**config.mk**
```make
export PLATFORM = asap7
export DESIGN_NAME = pal_cfg_loader
export DESIGN_NICKNAME = d
export VERILOG_FILES = /design/src/rtl/pal_pkg.sv /design/src/rtl/pal_crc8.sv /design/src/rtl/pal_cfg_loader.sv
export SDC_FILE = /design/constraint.sdc
export NUM_CORES = 1
export LEC_CHECK = 0
export BUFFER_PORTS_ARGS = -buffer_cell BUFx2_ASAP7_75t_R
export CORE_MARGIN = 2
export CORE_UTILIZATION = 35
export CORNER = BC
export CTS_CLUSTER_DIAMETER = 15
export CTS_CLUSTER_SIZE = 24
export DETAILED_ROUTE_END_ITERATION = 8
export PLACE_DENSITY = 0.61
export SLEW_MARGIN = 5
export SYNTH_ARGS = -nofsm -noshare
export SYNTH_HDL_FRONTEND = slang
export SYNTH_HIERARCHICAL = 1
export SYNTH_MINIMUM_KEEP_SIZE = 0
export SYNTH_SLANG_ARGS = --single-unit
```
**constraint.sdc**
```tcl
# times in ps, capacitances in fF
create_clock -name CLK -period 210 [get_ports CLK]
set_input_delay 0 -clock CLK [delete_from_list [all_inputs] [get_ports CLK]]
set_output_delay 0 -clock CLK [all_outputs]
set_load 2 [all_outputs]
```
**src/rtl/pal_pkg.sv**
```systemverilog
// pal_pkg: shared FSM state type, default PAL geometry and configuration-length helper.
//   N_DEF/M_DEF/P_DEF : default PAL inputs, outputs and product stages
//   state_t           : loader FSM states
//   pal_len()         : configuration length in bits, P*(2N+M)
package pal_pkg;
    localparam int N_DEF = 8;
    localparam int M_DEF = 8;
    localparam int P_DEF = 16;
    typedef enum logic [2:0] {S_IDLE, S_LOAD, S_SHIFT, S_APPLY, S_DONE} state_t;
    function automatic int pal_len(input int n, input int m, input int p);
        return p * (2 * n + m);
    endfunction
endpackage

```
**src/rtl/pal_crc8.sv**
```systemverilog
// pal_crc8: bit-serial CRC-8 (poly 0x07, init 0x00) accumulated over the shifted configuration bits.
//   clk, rst : clock and synchronous active-high reset
//   clr      : restart the CRC at 0x00
//   en       : fold din into the CRC this cycle
//   din      : serial input bit
//   crc      : current CRC value
module pal_crc8 (
    input  logic       clk,
    input  logic       rst,
    input  logic       clr,
    input  logic       en,
    input  logic       din,
    output logic [7:0] crc
);
    logic fb;
    assign fb = crc[7] ^ din;
    always_ff @(posedge clk) begin
        if (rst || clr) crc <= 8'h00;
        else if (en) crc <= {crc[6:0], 1'b0} ^ (fb ? 8'h07 : 8'h00);
    end
endmodule

```
**src/rtl/pal_cfg_loader.sv**
```systemverilog
// pal_cfg_loader: streams host configuration words LSB-first into a PAL shift chain, then pulses apply.
//   CLK, RES          : clock, synchronous active-high reset
//   START, ABORT      : begin a load / cancel a load in LOAD or SHIFT
//   DIN, DIN_VALID    : host word and its valid; DIN_READY high while waiting for a word
//   CFG_BIT/CFG_SHIFT : serial configuration bit and its shift strobe
//   CFG_APPLY         : one-cycle enable pulse once the whole configuration is loaded
//   BUSY, DONE, ERR   : load status
// Optional feature macro PAL_CFG_CRC_EN: an extra CRC-8 word follows the data; a mismatch ends in DONE with ERR.
module pal_cfg_loader
    import pal_pkg::*;
#(
    parameter int N = N_DEF,
    parameter int M = M_DEF,
    parameter int P = P_DEF,
    parameter int W = 8
) (
    input  logic         CLK,
    input  logic         RES,
    input  logic         START,
    input  logic         ABORT,
    input  logic [W-1:0] DIN,
    input  logic         DIN_VALID,
    output logic         DIN_READY,
    output logic         CFG_BIT,
    output logic         CFG_SHIFT,
    output logic         CFG_APPLY,
    output logic         BUSY,
    output logic         DONE,
    output logic         ERR
);
    localparam int L  = pal_len(N, M, P);
    localparam int CW = $clog2(L + 1);
    localparam int BW = $clog2(W + 1);

    state_t         state, nxt;
    logic [W-1:0]   sr;
    logic [CW-1:0]  cnt;
    logic [BW-1:0]  nb;
    logic           start_ok, take, last_bit, word_end, crc_ph, crc_ok;

    assign start_ok = (state == S_IDLE || state == S_DONE) && START;
    assign take     = state == S_LOAD && DIN_VALID && !ABORT;
    assign last_bit = cnt == CW'(L - 1);
    assign word_end = nb == BW'(W - 1);
    // the counter only reaches L while in LOAD when waiting for the CRC word
    assign crc_ph   = cnt == CW'(L);

`ifdef PAL_CFG_CRC_EN
    localparam bit CRC_EN = 1'b1;
    logic [7:0] crc;
    logic       err_q;
    pal_crc8 u_crc (
        .clk (CLK),
        .rst (RES),
        .clr (start_ok),
        .en  (CFG_SHIFT),
        .din (sr[0]),
        .crc (crc)
    );
    assign crc_ok = crc == 8'(DIN);
    always_ff @(posedge CLK) begin
        if (RES || start_ok) err_q <= 1'b0;
        else if (take && crc_ph && !crc_ok) err_q <= 1'b1;
    end
    assign ERR = err_q;
`else
    localparam bit CRC_EN = 1'b0;
    assign crc_ok = 1'b1;
    assign ERR    = 1'b0;
`endif

    always_ff @(posedge CLK) begin
        if (RES) begin
            state <= S_IDLE;
            sr    <= '0;
            cnt   <= '0;
            nb    <= '0;
        end else begin
            state <= nxt;
            if (start_ok) cnt <= '0;
            if (take) begin
                sr <= DIN;
                nb <= '0;
            end
            if (CFG_SHIFT) begin
                sr  <= sr >> 1;
                cnt <= cnt + 1'b1;
                nb  <= nb + 1'b1;
            end
        end
    end

    always_comb begin
        nxt = state;
        unique case (state)
            S_IDLE, S_DONE: nxt = START ? S_LOAD : state;
            S_LOAD: begin
                if (ABORT) nxt = S_IDLE;
                else if (DIN_VALID) nxt = crc_ph ? (crc_ok ? S_APPLY : S_DONE) : S_SHIFT;
            end
            S_SHIFT: begin
                if (ABORT) nxt = S_IDLE;
                else if (last_bit) nxt = CRC_EN ? S_LOAD : S_APPLY;
                else if (word_end) nxt = S_LOAD;
            end
            S_APPLY: nxt = S_DONE;
            default: nxt = S_IDLE;
        endcase
    end

    assign DIN_READY = state == S_LOAD;
    assign CFG_SHIFT = state == S_SHIFT;
    assign CFG_BIT   = CFG_SHIFT & sr[0];
    assign CFG_APPLY = state == S_APPLY;
    assign BUSY      = state == S_LOAD || state == S_SHIFT || state == S_APPLY;
    assign DONE      = state == S_DONE;
endmodule

```
**asap7_excerpts/config.mk**
```make
# From asap7/config.mk (excerpt)
# A value set with ?= is a default, which the design's own settings replace.
export DONT_USE_CELLS          = *x1p*_ASAP7* *xp*_ASAP7*
export DONT_USE_CELLS          += SDF* ICG*
export PLACE_DENSITY ?= 0.60
export MIN_ROUTING_LAYER       ?= M2
export MIN_CLK_ROUTING_LAYER   ?= M4
export MAX_ROUTING_LAYER       ?= M7
```
**asap7_excerpts/tech.lef**
```lef
# From asap7/lef/asap7_tech_1x_201209.lef (excerpt)
LAYER M1
  TYPE ROUTING ;
  DIRECTION VERTICAL ;
  PITCH 0.036 ;
  WIDTH 0.018 ;
END M1
LAYER M2
  TYPE ROUTING ;
  DIRECTION HORIZONTAL ;
  WIDTH 0.018 ;
  PITCH 0.045 0.036 ;
END M2
LAYER M3
  TYPE ROUTING ;
  DIRECTION VERTICAL ;
  PITCH 0.036 ;
  WIDTH 0.018 ;
END M3
LAYER M4
  TYPE ROUTING ;
  DIRECTION HORIZONTAL ;
  PITCH 0.048 ;
  WIDTH 0.024 ;
END M4
LAYER M5
  TYPE ROUTING ;
  DIRECTION VERTICAL ;
  PITCH 0.048 ;
  WIDTH 0.024 ;
END M5
LAYER M6
  TYPE ROUTING ;
  DIRECTION HORIZONTAL ;
  PITCH 0.064 ;
  WIDTH 0.032 ;
END M6
LAYER M7
  TYPE ROUTING ;
  DIRECTION VERTICAL ;
  PITCH 0.064 ;
  WIDTH 0.032 ;
  TYPE ROUTING ;
  DIRECTION VERTICAL ;
END M7
# From asap7/lef/asap7sc7p5t_28_R_1x_220121a.lef (excerpt)
SITE asap7sc7p5t
  CLASS CORE ;
  SIZE 0.054 BY 0.270 ;
END asap7sc7p5t
```
**asap7_excerpts/setRC.tcl**
```tcl
# From asap7/setRC.tcl (excerpt)
# Resistance in kohm and capacitance in fF, per um of wire. Final timing uses extracted values instead.
set_layer_rc -layer M2 -resistance 4.62311E-02 -capacitance 1.84542E-01
set_layer_rc -layer M3 -resistance 3.63251E-02 -capacitance 1.53955E-01
set_layer_rc -layer M4 -resistance 2.03083E-02 -capacitance 1.89434E-01
set_layer_rc -layer M5 -resistance 1.93005E-02 -capacitance 1.71593E-01
set_layer_rc -layer M6 -resistance 1.18619E-02 -capacitance 1.76146E-01
set_layer_rc -layer M7 -resistance 1.25311E-02 -capacitance 1.47030E-01
set_wire_rc -signal -resistance 3.23151E-02 -capacitance 1.73323E-01
set_wire_rc -clock -resistance 5.13971E-02 -capacitance 1.44549E-01
```
**asap7_excerpts/cells.lib**
```liberty
/* An excerpt, not the whole library; the values are those that the flow read. Cells: for some kinds
   of gate, the type with the most total area after synthesis of the first run. It also covers part
   of the worst setup path after layout of the first run. Some of that path's arcs have their delay
   table, in full. Further tables are examples, with their first few index points only. All files
   have the units and conditions of the first. Other cells, attributes and tables are omitted. */
/* asap7/lib/NLDM/asap7sc7p5t_AO_RVT_FF_nldm_211120.lib.gz */
library (asap7sc7p5t_AO_RVT_FF_nldm_211120) {
  delay_model : table_lookup;
  capacitive_load_unit (1,ff);
  leakage_power_unit : "1pW";
  time_unit : "1ps";
  voltage_unit : "1V";
  input_threshold_pct_fall : 50;
  input_threshold_pct_rise : 50;
  nom_temperature : 0;
  nom_voltage : 0.77;
  output_threshold_pct_fall : 50;
  output_threshold_pct_rise : 50;
  slew_lower_threshold_pct_fall : 10;
  slew_lower_threshold_pct_rise : 10;
  slew_upper_threshold_pct_fall : 90;
  slew_upper_threshold_pct_rise : 90;
  operating_conditions (PVT_0P77V_0C) {
    process : 1;
    temperature : 0;
    voltage : 0.77;
  }
  power_lut_template (power_template_7x7_x1) {
    variable_1 : input_transition_time;
    variable_2 : total_output_net_capacitance;
  }
  cell (AOI211x1_ASAP7_75t_R) {
    area : 0.17496;
    leakage_power () {
      value : 49.4074;
    }
    pin (Y) {
      direction : output;
      function : "(!A1 * !B * !C) + (!A2 * !B * !C)";
      internal_power () {
        related_pin : "C";
        when : "(!A1 * !A2 * !B)";
        rise_power (power_template_7x7_x1) {
          index_1 ("5, 10");
          index_2 ("0.72, 1.44, 2.88");
          values ( \
            "0.29135, 0.29643, 0.301006", \
            "0.284851, 0.288301, 0.293017" \
          );
        }
      }
    }
    pin (A1) {
      direction : input;
      capacitance : 0.91577;
    }
    pin (A2) {
      direction : input;
      capacitance : 0.997;
    }
    pin (B) {
      direction : input;
      capacitance : 0.975073;
    }
    pin (C) {
      direction : input;
      capacitance : 1.05968;
    }
  }
}
/* asap7/lib/NLDM/asap7sc7p5t_INVBUF_RVT_FF_nldm_220122.lib.gz */
library (asap7sc7p5t_INVBUF_RVT_FF_nldm_211120) {
  lu_table_template (delay_template_7x7_x1) {
    variable_1 : input_net_transition;
    variable_2 : total_output_net_capacitance;
  }
  cell (BUFx3_ASAP7_75t_R) {
    area : 0.08748;
    pin (Y) {
      direction : output;
      function : "A";
      timing () {
        related_pin : "A";
        timing_sense : positive_unate;
        timing_type : combinational;
        cell_fall (delay_template_7x7_x1) {
          index_1 ("5, 10, 20, 40, 80, 160, 320");
          index_2 ("1.44, 2.88, 5.76, 11.52, 23.04, 46.08, 92.16");
          values ( \
            "12.1753, 13.7857, 16.5021, 21.2998, 30.376, 48.2728, 83.9723", \
            "13.7892, 15.4008, 18.1104, 22.91, 31.9999, 49.9048, 85.5989", \
            "16.8735, 18.4813, 21.196, 26.0084, 35.091, 52.977, 88.6855", \
            "21.4569, 23.1935, 26.0286, 30.9357, 40.0614, 57.9568, 93.6266", \
            "27.9178, 29.7985, 32.795, 37.8172, 47.0131, 64.9496, 100.498", \
            "36.7644, 38.8452, 42.1467, 47.4446, 56.6964, 74.5096, 110.114", \
            "49.6091, 51.953, 55.6697, 61.3955, 71.0156, 88.8578, 124.479" \
          );
        }
      }
    }
    pin (A) {
      direction : input;
      capacitance : 0.693513;
    }
  }
  cell (INVx2_ASAP7_75t_R) {
    area : 0.05832;
    pin (Y) {
      direction : output;
      function : "!A";
      timing () {
        related_pin : "A";
        timing_sense : negative_unate;
        timing_type : combinational;
        cell_fall (delay_template_7x7_x1) {
          index_1 ("5, 10, 20, 40, 80, 160, 320");
          index_2 ("1.44, 2.88, 5.76, 11.52, 23.04, 46.08, 92.16");
          values ( \
            "4.47426, 6.20442, 9.5891, 16.3103, 29.6125, 56.3383, 109.688", \
            "5.5889, 7.70026, 11.1566, 17.8942, 31.1912, 57.9566, 111.218", \
            "7.02784, 9.84565, 14.151, 21.0103, 34.3626, 60.9401, 114.352", \
            "8.81972, 12.6278, 18.3764, 26.9845, 40.8532, 67.3162, 120.692", \
            "10.8972, 15.9492, 23.5895, 35.3561, 52.8341, 80.2448, 133.61", \
            "13.0908, 19.7824, 30.0078, 45.5245, 69.041, 104.484, 160.105", \
            "14.6247, 23.7224, 37.5652, 58.4144, 90.0868, 136.842, 207.862" \
          );
        }
      }
    }
    pin (A) {
      direction : input;
      capacitance : 1.32045;
    }
  }
}
/* asap7/lib/NLDM/asap7sc7p5t_SIMPLE_RVT_FF_nldm_211120.lib.gz */
library (asap7sc7p5t_SIMPLE_RVT_FF_nldm_250407) {
  lu_table_template (delay_template_7x7) {
    variable_1 : input_net_transition;
    variable_2 : total_output_net_capacitance;
  }
  cell (NAND2x1_ASAP7_75t_R) {
    area : 0.08748;
    cell_leakage_power : 73.0228;
    leakage_power () {
      value : 73.0228;
    }
    pin (Y) {
      direction : output;
      function : "(!A) + (!B)";
    }
    pin (A) {
      direction : input;
      capacitance : 1.07898;
    }
    pin (B) {
      direction : input;
      capacitance : 1.08055;
    }
  }
  cell (OR3x2_ASAP7_75t_R) {
    area : 0.10206;
    pin (Y) {
      direction : output;
      function : "(A) + (B) + (C)";
      timing () {
        related_pin : "C";
        timing_sense : positive_unate;
        timing_type : combinational;
        cell_fall (delay_template_7x7) {
          index_1 ("5, 10, 20, 40, 80, 160, 320");
          index_2 ("1.44, 2.88, 5.76, 11.52, 23.04, 46.08, 92.16");
          values ( \
            "24.4282, 27.352, 32.0677, 39.999, 54.1627, 81.231, 134.858", \
            "25.3237, 28.2422, 32.9567, 40.8896, 55.0685, 82.1443, 135.765", \
            "27.023, 29.9376, 34.6591, 42.5824, 56.7753, 83.8553, 137.487", \
            "29.9781, 32.9546, 37.7433, 45.7129, 59.8987, 86.976, 140.602", \
            "34.5943, 37.6557, 42.5685, 50.7063, 65.0995, 92.2696, 145.905", \
            "42.199, 45.4343, 50.6399, 58.895, 73.4605, 100.756, 154.493", \
            "55.0278, 58.5305, 64.044, 72.8799, 87.8003, 115.302, 169.005" \
          );
        }
      }
    }
    pin (A) {
      direction : input;
      capacitance : 0.654571;
    }
    pin (B) {
      direction : input;
      capacitance : 0.613134;
    }
    pin (C) {
      direction : input;
      capacitance : 0.643408;
    }
  }
}
/* asap7/lib/NLDM/asap7sc7p5t_SEQ_RVT_FF_nldm_220123.lib */
library (asap7sc7p5t_SEQ_RVT_FF_nldm_220123) {
  power_lut_template (passive_power_template_7x1) {
    variable_1 : input_transition_time;
  }
  cell (DFFHQNx1_ASAP7_75t_R) {
    area : 0.2916;
    leakage_power () {
      value : 150.698;
    }
    pin (QN) {
      direction : output;
      function : "IQN";
    }
    pin (CLK) {
      direction : input;
      capacitance : 0.52201;
      internal_power () {
        when : "(!D * !QN)";
        fall_power (passive_power_template_7x1) {
          index_1 ("5, 10, 20");
          values ( \
            "0.729938, 0.724046, 0.718802" \
          );
        }
      }
    }
    pin (D) {
      direction : input;
      capacitance : 0.62135;
    }
    ff (IQN,IQNN) {
      clocked_on : "CLK";
      next_state : "!D";
    }
  }
}
```
The excerpt's cells in the synthesized netlist of the first run
{"lib_cell": "DFFHQNx1", "count": 24, "area_um2": 6.998}
{"lib_cell": "AOI211x1", "count": 8, "area_um2": 1.400}
{"lib_cell": "NAND2x1", "count": 12, "area_um2": 1.050}
{"lib_cell": "OR3x2", "count": 1, "area_um2": 0.102}
{"lib_cell": "BUFx3", "count": 1, "area_um2": 0.087}
{"lib_cell": "INVx2", "count": 1, "area_um2": 0.058}
{"lib_cell": "types not in the excerpt (26)", "count": 105, "area_um2": 10.089}
{"lib_cell": "total", "count": 152, "area_um2": 19.785}

Worst setup path after layout of the first run, arc by arc
With extracted wires. A load is pins plus wire; the timer also models wire resistance, so a delay can differ from the table's value at that load.
{"block": "layout_path_start", "path_kind": "reg2reg", "launch_clk_at_ps": 36.2}
{"lib_cell": "DFFHQNx1", "arc": "CLK -> QN", "edges": "rise -> rise", "input_wire_delay_ps": 0.0, "in_slew_ps": 31.8, "fanout": 8, "load_fF": 7.27, "arc_delay_ps": 61.8}
{"lib_cell": "INVx2", "arc": "A -> Y", "edges": "rise -> fall", "input_wire_delay_ps": 0.8, "in_slew_ps": 52.1, "fanout": 5, "load_fF": 3.58, "arc_delay_ps": 15.0}
{"lib_cell": "OR3x2", "arc": "C -> Y", "edges": "fall -> fall", "input_wire_delay_ps": 0.2, "in_slew_ps": 20.2, "fanout": 2, "load_fF": 2.90, "arc_delay_ps": 29.8}
{"lib_cell": "BUFx3", "arc": "A -> Y", "edges": "fall -> fall", "input_wire_delay_ps": 0.3, "in_slew_ps": 15.1, "fanout": 13, "load_fF": 9.94, "arc_delay_ps": 22.4}
{"lib_cell": "OA211x2", "arc": "C -> Y", "edges": "fall -> fall", "input_wire_delay_ps": 1.7, "in_slew_ps": 21.8, "fanout": 1, "load_fF": 1.10, "arc_delay_ps": 31.9}
{"lib_cell": "AOI211x1", "arc": "B -> Y", "edges": "fall -> rise", "input_wire_delay_ps": 0.1, "in_slew_ps": 10.2, "fanout": 1, "load_fF": 0.65, "arc_delay_ps": 10.2}
{"lib_cell": "BUFx2", "arc": "A -> Y", "edges": "rise -> rise", "input_wire_delay_ps": 0.0, "in_slew_ps": 20.8, "fanout": 1, "load_fF": 0.73, "arc_delay_ps": 16.1}
{"block": "layout_capture", "t_arrival_ps": 226.7, "required_time_ps": 239.6, "path_slack_ps": 12.9}

==> impl_summary.log, run 1 <==
[metrics] distinct cell type count of the synthesized netlist: 32
[metrics] Avg WL per Cell: 1.58 um
[metrics] Layout Area Growth over Synthesis: 21.2%
[metrics] maximum ir drop on the vdd rail: 0.00465 V
[metrics] number of vias in the routed layout: 1,491
[metrics] timing startpoint of the critical path: state[2]
[metrics] top library cells by usage in the layout, fill and taps aside: 40 x BUFx2_ASAP7_75t_R, 24 x DFFHQNx1_ASAP7_75t_R, 13 x INVx1_ASAP7_75t_R
[metrics] latest clock arrival within the worst-skew pair: 37 ps
[metrics] hold wc startpoint: START
[metrics] row count: 27
[metrics] IO Pins: 20
[metrics] clock sink count: 24
[metrics] unrepaired setup endpoints after global routing: no
[metrics] Tightest Hold Check Type: in -> reg
[metrics] die boundary width: about 12 um
[metrics] RD Place Congestion: 0.568
[metrics] Final Slew Violations: 0
[metrics] die height: 11.5 um
[metrics] number of global-route vias before repair: 1,406
[metrics] number of port buffers: 18
[metrics] data required time of the critical path: 240 ps
[metrics] number of routed nets with antenna violations: 0
[metrics] final critical delay including setup and external delays: roughly 200 ps
[metrics] critical path fanouts, max: 13
[metrics] final instance count without filler cells: approximately 240
[metrics] antenna fix cells: 0
[metrics] root buffer cell: BUFx2_ASAP7_75t_R
[metrics] cell breakdown of the critical path: INVx2 -> OR3x2 -> BUFx3 -> OA211x2 -> AOI211x1 -> BUFx2
[metrics] clock buffer count from CTS: 3
[metrics] number of standard cells after synthesis: 152
[metrics] worst clock skew: 3.32 ps
[metrics] Netlist Area Pre-Place: 19.8 sq um
[metrics] M3 wire len: 173 um
[metrics] startpoint of the lowest-slack register-to-register path: state[2]
[metrics] cell count after placement: 221
[metrics] transition at the pin with the smallest max-transition slack: 62.7 ps
[metrics] share of the cycle needed by the critical path after routing: 93.9%
[metrics] overall routed net length: approximately 390 um
[metrics] CP max-delay cell: DFFHQNx1_ASAP7_75t_R
[metrics] area enclosed by the die boundary: ~130 sq um
[metrics] 1st-pass router iterations: 2
[metrics] Synth warnings: 32
[metrics] first-pass GRT wire length: about 630 um
[metrics] overall track demand over capacity in global routing: under 10%
[metrics] proportion of netlist area held by the largest area contributor: 35.4%
[metrics] Nets: 204
[metrics] cell family contributing the most delay on the critical path: flip-flops
[metrics] number of vias per cell after detailed routing: 6.11
[metrics] CP startpoint kind: flip-flop
[metrics] worst-case headroom to the max-slew limit: 80.4%
[metrics] Post-Synthesis Net Count: approximately 170
[metrics] buffers plus inverters on the worst setup path: 3
[metrics] setup total negative slack: 0 ps
[metrics] layout cell share with drive strength beyond 1: 37.9%
[metrics] number of synthesized register bits: 24
[metrics] first-iteration detailed-routing DRC count: around 50
[metrics] status: completed
[metrics] total leakage power: 0.0140 uW
[metrics] fillcell total: ~270
[metrics] Std-Cell Core Area: between 50 and 60 sq um
[metrics] register area share after synthesis: 35.4%
[metrics] CP max stage delay: 62 ps
[metrics] most frequent standard cell in the layout excluding fill and tap cells: BUFx2_ASAP7_75t_R
[metrics] top cell type by total area after synthesis: DFFHQNx1_ASAP7_75t_R
[metrics] sum of overflow across all layers after global routing: 0
[metrics] H-tree depth reported by CTS: 1
[metrics] endpoints failing hold: 0
[metrics] smallest hold slack: 6.57 ps
[metrics] Starting Density: 36.4%
[metrics] leading post-synthesis cells by cell area: DFFHQNx1_ASAP7_75t_R 35%, AOI211x1_ASAP7_75t_R 7.1%, NAND2x1_ASAP7_75t_R 5.3%
[metrics] total setup buffers inserted after CTS: 0
[metrics] Post-CTS Resized: 0
[metrics] total power divided by cell area: 20,800 nW/um^2
[metrics] clock tree from TritonCTS: done
[metrics] post-route DRC violation count: 0
[metrics] maximum number of pins on one net before global-route repair: 20
[metrics] amount of wire on M4 after detailed routing: 32 um
[metrics] Critical Path Sink Type: flip-flop
[metrics] CP arrival: about 230 ps
[metrics] average cell area after synthesis: 0.130 sq um
[metrics] number of maximum-capacitance violations: 0
[metrics] clock transition time at the flip-flop clock pins of the worst setup and hold paths: 32 ps
[metrics] worst-case clock buffer depth: 2
[metrics] Max Clk Rate: slightly above 5000 MHz
[metrics] routed length on M2: 173 um
[metrics] Crit Path Class: reg -> reg
[metrics] final HPWL from detailed placement: 276 um
[metrics] Finish-stage setup viols: 0
==> final cells by class <==
class / instances / area (sq um) / share of cell area (%)
Clock buffer: 4 / 0.335 / 1.40
Tap cell: 54 / 1.57 / 6.57
Multi-Input combinational cell: 102 / 11.0 / 45.8
Sequential cell: 24 / 7.00 / 29.2
Inverter: 16 / 0.816 / 3.40
Timing Repair Buffer: 43 / 3.22 / 13.4
Tie cell: 1 / 0.0437 / 0.182
==> cell usage after synthesis <==
cell type and number:
OR4x2_ASAP7_75t_R 1, INVx6_ASAP7_75t_R 1, BUFx4f_ASAP7_75t_R 1, AO21x1_ASAP7_75t_R 6, NOR3x1_ASAP7_75t_R 2, AND4x1_ASAP7_75t_R 1, DFFHQNx1_ASAP7_75t_R 24, OAI21x1_ASAP7_75t_R 3
AOI221x1_ASAP7_75t_R 1, AND3x1_ASAP7_75t_R 10, INVx2_ASAP7_75t_R 1, AND5x2_ASAP7_75t_R 1, AND5x1_ASAP7_75t_R 2, INVx3_ASAP7_75t_R 1, INVx1_ASAP7_75t_R 13, BUFx2_ASAP7_75t_R 4
NOR2x1_ASAP7_75t_R 9, OA21x2_ASAP7_75t_R 5, AOI21x1_ASAP7_75t_R 6, NAND2x1_ASAP7_75t_R 12, BUFx6f_ASAP7_75t_R 3, AND2x2_ASAP7_75t_R 5, OR2x2_ASAP7_75t_R 1, OAI22x1_ASAP7_75t_R 1
OA211x2_ASAP7_75t_R 8, AOI211x1_ASAP7_75t_R 8, BUFx3_ASAP7_75t_R 1, OR3x1_ASAP7_75t_R 11, AO32x1_ASAP7_75t_R 3, TIELOx1_ASAP7_75t_R 1, OR4x1_ASAP7_75t_R 5, OR3x2_ASAP7_75t_R 1
==> registers in the layout, indices dropped and copies added, names as in the netlist <==
register and cells:
sr 8, nb 4, state 3, cnt 9
==> tightest hold or removal path, cell delays in order <==
cell and delay (ps):
BUFx2_ASAP7_75t_R 11, INVx1_ASAP7_75t_R 5, AO32x1_ASAP7_75t_R 14, AND3x1_ASAP7_75t_R 12
OA21x2_ASAP7_75t_R 16
==> worst paths after layout <==
kind,slack [ps],cells past startpoint,to
worst min-delay path,7,5,state[2]
worst min register to register,49,2,cnt[7]
worst max-delay path,13,6,sr[1]
worst max register to register,13,6,sr[1]
==> per-stage QoR <==
step	power [uW]	util [%]	area (sq um)	setup WS, ps
after global routing	514	44.1	24.0	7.20
after global placement	403	41.0	22.3	24.1
final	498	44.1	24.0	12.9
after CTS	500	44.1	24.0	14.1
after floorplan	384	-	19.8	21.7
after detailed placement	404	41.0	22.3	20.0
==> repair_timing <==
item / 4_1_cts / 5_1_grt
hold buffers: 19 / 0
setup endpoints to repair: 0 / 0
endpoints found under the hold margin: 16 / 0
==> cells by family after synthesis <==
group,share of synthesized area [%]
AND/OR/NAND/NOR,29.7
AO/OA/AOI/OAI,25.9
buffers and inverters,8.84
flip-flops,35.4
other,0.221
==> metal layers <==
metal	part of all wire [%]	up-vias	GRT usage [%]
M1	-	617	-
M2	45	797	7.95
M3	45	69	6.54
M4	8.3	8	1.72
M5	1.3	0	0.732
M6	0	0	0
M7	0	-	0
==> power breakdown <==
group / switching (uW) / internal (uW) / leakage, uW
clock: 54.7 / 31.0 / 0.000217
combinational: 99.0 / 92.7 / 0.00984
sequential: 18.4 / 202 / 0.00394
total: 172 / 326 / 0.0140
Note: power is estimated with default switching activity, not from simulation.
==> run 2, diff against run 1 <==
- HOLD_SLACK_MARGIN: unset -> 10.0
==> run 2 against run 1 <==
First-iteration DRC count increased by 31%. Count of clock-buffer cells in the layout is the same. Global-route usage is 0.098 points higher. Non-clock buffer count grew 11. Die area unchanged.
==> impl_summary.log, run 2 (same netlist as run 1, synthesis figures left out) <==
[metrics] latest clock arrival within the worst-skew pair: 36 ps (was 37 ps)
[metrics] first-pass GRT wire length: 649 um (was 632 um)
[metrics] number of global-route vias before repair: 1,430 (was 1,406)
[metrics] number of port buffers: 18 (unchanged)
[metrics] clock transition time at the flip-flop clock pins of the worst setup and hold paths: 31 ps (was 32 ps)
[metrics] power share of the clock group: 16.9% (was 17.2%)
[metrics] max FFs per register: 9 (unchanged)
[metrics] Critical Path Sink Type: flip-flop (unchanged)
[metrics] top library cells by usage in the layout, fill and taps aside: 51 x BUFx2_ASAP7_75t_R, 24 x DFFHQNx1_ASAP7_75t_R, 13 x INVx1_ASAP7_75t_R (was 40 x BUFx2_ASAP7_75t_R, 24 x DFFHQNx1_ASAP7_75t_R, 13 x INVx1_ASAP7_75t_R)
[metrics] number of maximum-capacitance violations: 0 (unchanged)
[metrics] worst reg2reg path depth: 6 (unchanged)
[metrics] number of vias per cell after detailed routing: 6.07 (was 6.11)
[metrics] total leakage power: 0.0145 uW (was 0.0140 uW)
[metrics] RD Place Congestion: 0.568 (unchanged)
[metrics] timing startpoint of the critical path: state[2] (unchanged)
[metrics] transition at the pin with the smallest max-transition slack: 63.5 ps (was 62.7 ps)
[metrics] layout cell share with drive strength beyond 1: 41.3% (was 37.9%)
[metrics] row count: 27 (unchanged)
[metrics] worst-case clock buffer depth: 2 (unchanged)
[metrics] H-tree depth reported by CTS: 1 (unchanged)
[metrics] post-route DRC violation count: 0 (unchanged)
[metrics] Reg with most FFs: cnt (unchanged)
[metrics] Tightest Hold Check Type: in -> reg (unchanged)
[metrics] number of routed nets with antenna violations: 0 (unchanged)
[metrics] register-to-register setup slack: 13 ps (about the same)
[metrics] overall routed net length: 395 um (was 385 um)
[metrics] overall track demand over capacity in global routing: 3.58% (was 3.48%)
[metrics] data required time of the critical path: 240 ps (about the same)
[metrics] IO Pins: 20 (unchanged)
[metrics] largest registers: cnt (9), sr (8), nb (4) (unchanged)
[metrics] Starting Density: 36.4% (unchanged)
[metrics] first-iteration detailed-routing DRC count: 64 (was 49)
[metrics] final critical delay including setup and external delays: 197 ps (about the same)
[metrics] final HPWL from detailed placement: 276 um (unchanged)
[metrics] worst clock skew: 2.62 ps (was 3.32 ps)
[metrics] clock tree from TritonCTS: done (unchanged)
[metrics] unrepaired setup endpoints after global routing: no (unchanged)
[metrics] CP startpoint kind: flip-flop (unchanged)
[metrics] Final Slew Violations: 0 (unchanged)
[metrics] net switching power: 173 uW (was 172 uW)
[metrics] startpoint of the lowest-slack register-to-register path: state[2] (unchanged)
[metrics] critical path fanouts, max: 13 (unchanged)
[metrics] endpoints failing hold: 0 (unchanged)
[metrics] area enclosed by the die boundary: 133 sq um (unchanged)
[metrics] fillcell total: 268 (unchanged)
[metrics] sum of overflow across all layers after global routing: 0 (unchanged)
[metrics] cell count after placement: 221 (unchanged)
[metrics] share of the cycle needed by the critical path after routing: 93.7% (was 93.9%)
[metrics] fraction of power spent switching nets: 34.3% (was 34.5%)
[metrics] endpoint of the worst register-to-register path: sr[1] (unchanged)
[metrics] die boundary width: 11.5 um (unchanged)
[metrics] worst-case headroom to the max-slew limit: 80.2% (was 80.4%)
[metrics] die height: 11.5 um (unchanged)
[metrics] relative contribution of combinational cells to total power: 39.1% (was 38.5%)
[metrics] Std-Cell Core Area: 54.3 sq um (unchanged)
[metrics] Layout Area Growth over Synthesis: 25.3% (was 21.2%)
[metrics] internal power consumption: 330 uW (was 326 uW)
[metrics] share of power burned in registers: 43.9% (was 44.3%)
[metrics] most frequent standard cell in the layout excluding fill and tap cells: BUFx2_ASAP7_75t_R (unchanged)
[metrics] clock buffer count from CTS: 3 (unchanged)
[metrics] maximum ir drop on the vdd rail: 0.00464 V (was 0.00465 V)
[metrics] clock sink count: 24 (unchanged)
[metrics] root buffer cell: BUFx2_ASAP7_75t_R (unchanged)
[metrics] setup total negative slack: 0 ps (unchanged)
[metrics] status: completed (unchanged)
[metrics] CP arrival: 226 ps (was 227 ps)
[metrics] Post-CTS Resized: 0 (unchanged)
[metrics] Max Clk Rate: 5080 MHz (was 5070 MHz)
[metrics] final instance count without filler cells: 255 (was 244)
[metrics] total power divided by cell area: 20,300 nW/um^2 (was 20,800 nW/um^2)
[metrics] Nets: 215 (was 204)
[metrics] Crit Path Class: reg -> reg (unchanged)
[metrics] Finish-stage setup viols: 0 (unchanged)
[metrics] maximum number of pins on one net before global-route repair: 20 (unchanged)
[metrics] smallest hold slack: 15.5 ps (was 6.57 ps)
[metrics] antenna fix cells: 0 (unchanged)
[metrics] Avg WL per Cell: 1.55 um (was 1.58 um)
[metrics] worst setup path end: sr[1] (unchanged)
[metrics] number of vias in the routed layout: 1,549 (was 1,491)
[metrics] 1st-pass router iterations: 3 (was 2)
## run 2: cell types whose count changed in the layout (fill, tap and decap cells not counted)
cell | previous run | this run
BUFx2_ASAP7_75t_R | 40 | 51
## run 2: power groups by stage
stage | sequential (uW) | clock (uW) | combinational [uW]
CTS | 221 | 87.0 | 197
finish | 221 | 85.2 | 197
global placement | 227 | 0 | 176
detailed placement | 228 | 0 | 177
global route | 222 | 91.3 | 206
floorplan | 220 | 0 | 164
## run 2: layout make-up
cell class,count,area [sq um],share of cell area (%)
clock buffer,4,0.335,1.35
multi-input combinational,102,11.0,44.4
inverter,16,0.816,3.29
tie,1,0.0437,0.176
sequential,24,7.00,28.2
timing repair buffer,54,4.02,16.2
tap,54,1.57,6.35
## run 2: how the worst min path moves through the flow
stage / end / slack [ps] / startpoint / depth (start not counted)
final: state[2] / 16 / DIN_VALID / 5
after global routing: state[2] / 16 / DIN_VALID / 5
after CTS: state[2] / 14 / DIN_VALID / 5
after detailed placement: sr[7] / 27 / DIN[7] / 3
after global placement: sr[7] / 27 / DIN[7] / 3
after floorplan: sr[7] / 15 / DIN[7] / 2
## run 2: timing repair
item | 4_1_cts | 5_1_grt
hold buffers | 30 | 0
endpoints found under the hold margin | 23 | 0
endpoints found under the setup margin | 0 | 0
setup buffers | 0 | 0
## run 2: routing by layer
layer / vias up / GRT usage, % / routed length (um)
M7: - / 0 / 0
M6: 0 / 0 / 0
M5: 0 / 0.732 / 3
M4: 3 / 1.84 / 32
M3: 60 / 6.79 / 185
M2: 847 / 8.05 / 174
M1: 639 / - / -
## run 2: stage by stage
step	setup WS, ps	instance area (sq um)	power [uW]	utilization (%)
global placement	24.1	22.3	403	41.0
detailed placement	20.0	22.3	404	41.0
CTS	14.1	24.8	505	45.6
finish	13.3	24.8	503	45.6
global route	6.40	24.8	520	45.6
floorplan	21.7	19.8	384	-
## run 2: worst max-delay path, stage by stage, from the launching register on
cell                  delay, ps
DFFHQNx1_ASAP7_75t_R         61
INVx2_ASAP7_75t_R            15
OR3x2_ASAP7_75t_R            30
BUFx3_ASAP7_75t_R            22
OA211x2_ASAP7_75t_R          32
AOI211x1_ASAP7_75t_R         10
BUFx2_ASAP7_75t_R            16
==> run 3, diff against run 2 <==
- CORE_MARGIN: 2 -> unset
- PLACE_DENSITY: 0.61 -> 0.66
- TNS_END_PERCENT: unset -> 5
==> run 3 against run 2 <==
Core utilization grew 0.24 points. Cell count grew 0.78%. Largest power group unchanged. Wire length shrank 9.6%. First-iteration DRC count shrank 41%. Sequential power is essentially flat. Via count shrank 3.8%. Die area shrank 32%. Critical path depth is the same. Clock power shrank 7.5%. Maximum frequency grew 3.5%. Highest routed layer unchanged.
==> impl_summary.log, run 3 (same netlist as run 1, synthesis figures left out) <==
[metrics] Layout Area Growth over Synthesis: 25.9% (was 25.3%)
[metrics] endpoints failing hold: 0 (unchanged)
[metrics] clock tree from TritonCTS: done (unchanged)
[metrics] CP max-delay cell: DFFHQNx1_ASAP7_75t_R (unchanged)
[metrics] WP depth: 6 (unchanged)
[metrics] Avg WL per Cell: 1.39 um (was 1.55 um)
[metrics] CP max stage delay: 53 ps (was 61 ps)
[metrics] RD Place Congestion: 0.524 (was 0.568)
[metrics] antenna fix cells: 0 (unchanged)
[metrics] number of maximum-capacitance violations: 0 (unchanged)
[metrics] overall track demand over capacity in global routing: 5.09% (was 3.58%)
[metrics] Finish-stage setup viols: 0 (unchanged)
[metrics] total power divided by cell area: 19,900 nW/um^2 (was 20,300 nW/um^2)
[metrics] total leakage power: 0.0148 uW (was 0.0145 uW)
[metrics] data required time of the critical path: 241 ps (was 240 ps)
[metrics] setup total negative slack: 0 ps (unchanged)
[metrics] Reg with most FFs: cnt (unchanged)
[metrics] Tightest Hold Check Type: in -> reg (unchanged)
[metrics] post-route DRC violation count: 0 (unchanged)
[metrics] max FFs per register: 9 (unchanged)
[metrics] 1st-pass router iterations: 3 (unchanged)
[metrics] Crit Path Class: reg -> reg (unchanged)
[metrics] number of routed nets with antenna violations: 0 (unchanged)
[metrics] Critical Path Sink Type: flip-flop (unchanged)
[metrics] Post-CTS Resized: 0 (unchanged)
[metrics] Nets: 217 (was 215)
[metrics] fin worst setup slack: 19.9 ps (was 13.3 ps)
[metrics] maximum number of pins on one net before global-route repair: 20 (unchanged)
[metrics] most frequent standard cell in the layout excluding fill and tap cells: BUFx2_ASAP7_75t_R (unchanged)
[metrics] number of vias in the routed layout: 1,490 (was 1,549)
[metrics] worst-case headroom to the max-slew limit: 79.3% (was 80.2%)
[metrics] DP Worst Slack: 24.5 ps (was 20.0 ps)
[metrics] H-tree depth reported by CTS: 1 (unchanged)
[metrics] worst clock skew: 4.03 ps (was 2.62 ps)
[metrics] number of port buffers: 18 (unchanged)
[metrics] CP arrival: 221 ps (was 226 ps)
[metrics] cell repeated most along the worst path: BUFx2_ASAP7_75t_R
[metrics] worst reg2reg path depth: 6 (unchanged)
[metrics] share of the cycle needed by the critical path after routing: 90.5% (was 93.7%)
[metrics] number of vias per cell after detailed routing: 5.80 (was 6.07)
[metrics] clock buffer count from CTS: 3 (unchanged)
[metrics] die height: 9.52 um (was 11.5 um)
[metrics] Max Clk Rate: 5260 MHz (was 5080 MHz)
[metrics] overall routed net length: 357 um (was 395 um)
[metrics] first-iteration detailed-routing DRC count: 38 (was 64)
[metrics] transition at the pin with the smallest max-transition slack: 66.1 ps (was 63.5 ps)
[metrics] clock transition time at the flip-flop clock pins of the worst setup and hold paths: 31 ps (about the same)
[metrics] IO Pins: 20 (unchanged)
[metrics] unrepaired setup endpoints after global routing: no (unchanged)
[metrics] layout cell share with drive strength beyond 1: 41.9% (was 41.3%)
[metrics] cell count after placement: 223 (was 221)
[metrics] Final Slew Violations: 0 (unchanged)
[metrics] status: completed (unchanged)
[metrics] cell breakdown of the critical path: INVx6 -> AND5x2 -> AO21x1 -> BUFx2 -> AND3x1 -> BUFx2 (was INVx2 -> OR3x2 -> BUFx3 -> OA211x2 -> AOI211x1 -> BUFx2)
[metrics] die boundary width: 9.52 um (was 11.5 um)
[metrics] latest clock arrival within the worst-skew pair: 38 ps (was 36 ps)
[metrics] final instance count without filler cells: 257 (was 255)
[metrics] CP startpoint kind: flip-flop (unchanged)
[metrics] final critical delay including setup and external delays: 190 ps (was 197 ps)
[metrics] number of global-route vias before repair: 1,487 (was 1,430)
[metrics] Starting Density: 36.4% (unchanged)
[metrics] final core utilization: 45.9% (was 45.6%)
[metrics] buffers plus inverters on the worst setup path: 3 (unchanged)
[metrics] largest registers: cnt (9), sr (8), nb (4) (unchanged)
[metrics] final HPWL from detailed placement: 234 um (was 276 um)
[metrics] row count: 27 (unchanged)
[metrics] cell family contributing the most delay on the critical path: simple AND/OR/NAND/NOR gates (was flip-flops)
[metrics] sum of overflow across all layers after global routing: 0 (unchanged)
[metrics] total setup buffers inserted after CTS: 0 (unchanged)
[metrics] worst-case clock buffer depth: 2 (unchanged)
[metrics] maximum ir drop on the vdd rail: 0.00480 V (was 0.00464 V)
[metrics] first-pass GRT wire length: 604 um (was 649 um)
[metrics] area enclosed by the die boundary: 90.6 sq um (was 133 sq um)
[metrics] Hold-fix buffers, CTS: 30 (unchanged)
[metrics] root buffer cell: BUFx2_ASAP7_75t_R (unchanged)
[metrics] critical path fanouts, max: 18 (was 13)
[metrics] clock sink count: 24 (unchanged)
[metrics] top library cells by usage in the layout, fill and taps aside: 51 x BUFx2_ASAP7_75t_R, 24 x DFFHQNx1_ASAP7_75t_R, 13 x INVx1_ASAP7_75t_R (unchanged)
[metrics] Hold Path Cell Cnt: 5 (unchanged)
[metrics] Std-Cell Core Area: 54.3 sq um (unchanged)
[run 3: cell count changes in the layout (fill, tap and decap cells not counted)]
| cell | previous run | this run |
|---|---|---|
| BUFx3_ASAP7_75t_R | 6 | 8 |
| INVx3_ASAP7_75t_R | 1 | 2 |
| BUFx4f_ASAP7_75t_R | 1 | 0 |
[run 3: layout make-up]
class | count | area [sq um]
multi-input cells | 102 | 11.0
well taps | 54 | 1.57
fillers | 278 | 29.4
flip-flops and latches | 24 | 7.00
clock inverters | 1 | 0.0729
inverters | 16 | 0.816
tie cells | 1 | 0.0437
repair buffers | 56 | 4.20
clock buffers | 3 | 0.219
[run 3: final timing paths]
| kind | from | endpoint | slack [ps] |
|---|---|---|---|
| setup reg to reg | state[0] | sr[7] | 20 |
| hold / removal | DIN_VALID | state[2] | 15 |
| setup / recovery | state[0] | sr[7] | 20 |
| hold reg to reg | cnt[8] | cnt[8] | 49 |
[run 3: per-stage QoR]
| step | total power [uW] | instance area, sq um | hold slack [ps] |
|---|---|---|---|
| 6_report | 496 | 24.9 | 14.8 |
| 2_1_floorplan | 384 | 19.8 | 14.5 |
| 3_5_place_dp | 404 | 22.4 | 27.2 |
| 4_1_cts | 498 | 24.9 | 12.8 |
| 3_3_place_gp | 405 | 22.4 | 27.0 |
| 5_1_grt | 511 | 24.9 | 14.8 |
[run 3: worst register-to-register path, stage by stage, from the launching register on]
cell                  delay, ps
DFFHQNx1_ASAP7_75t_R         53
INVx6_ASAP7_75t_R            12
AND5x2_ASAP7_75t_R           48
AO21x1_ASAP7_75t_R           27
BUFx2_ASAP7_75t_R            13
AND3x1_ASAP7_75t_R           17
BUFx2_ASAP7_75t_R            13
[run 3: routing by layer]
layer | wire length [um] | track usage [%] | vias up
M6 | 0 | 0 | 0
M2 | 145 | 10.7 | 788
M1 | - | - | 643
M5 | 6 | 0.912 | 0
M3 | 173 | 10.4 | 47
M7 | 0 | 0 | -
M4 | 31 | 2.62 | 12
[run 3: power by group]
part	switching, uW	internal, uW	leakage, uW
logic	101	98.3	0.0106
clock network	56.4	22.5	0.000179
registers	16.1	202	0.00394
total	173	323	0.0148
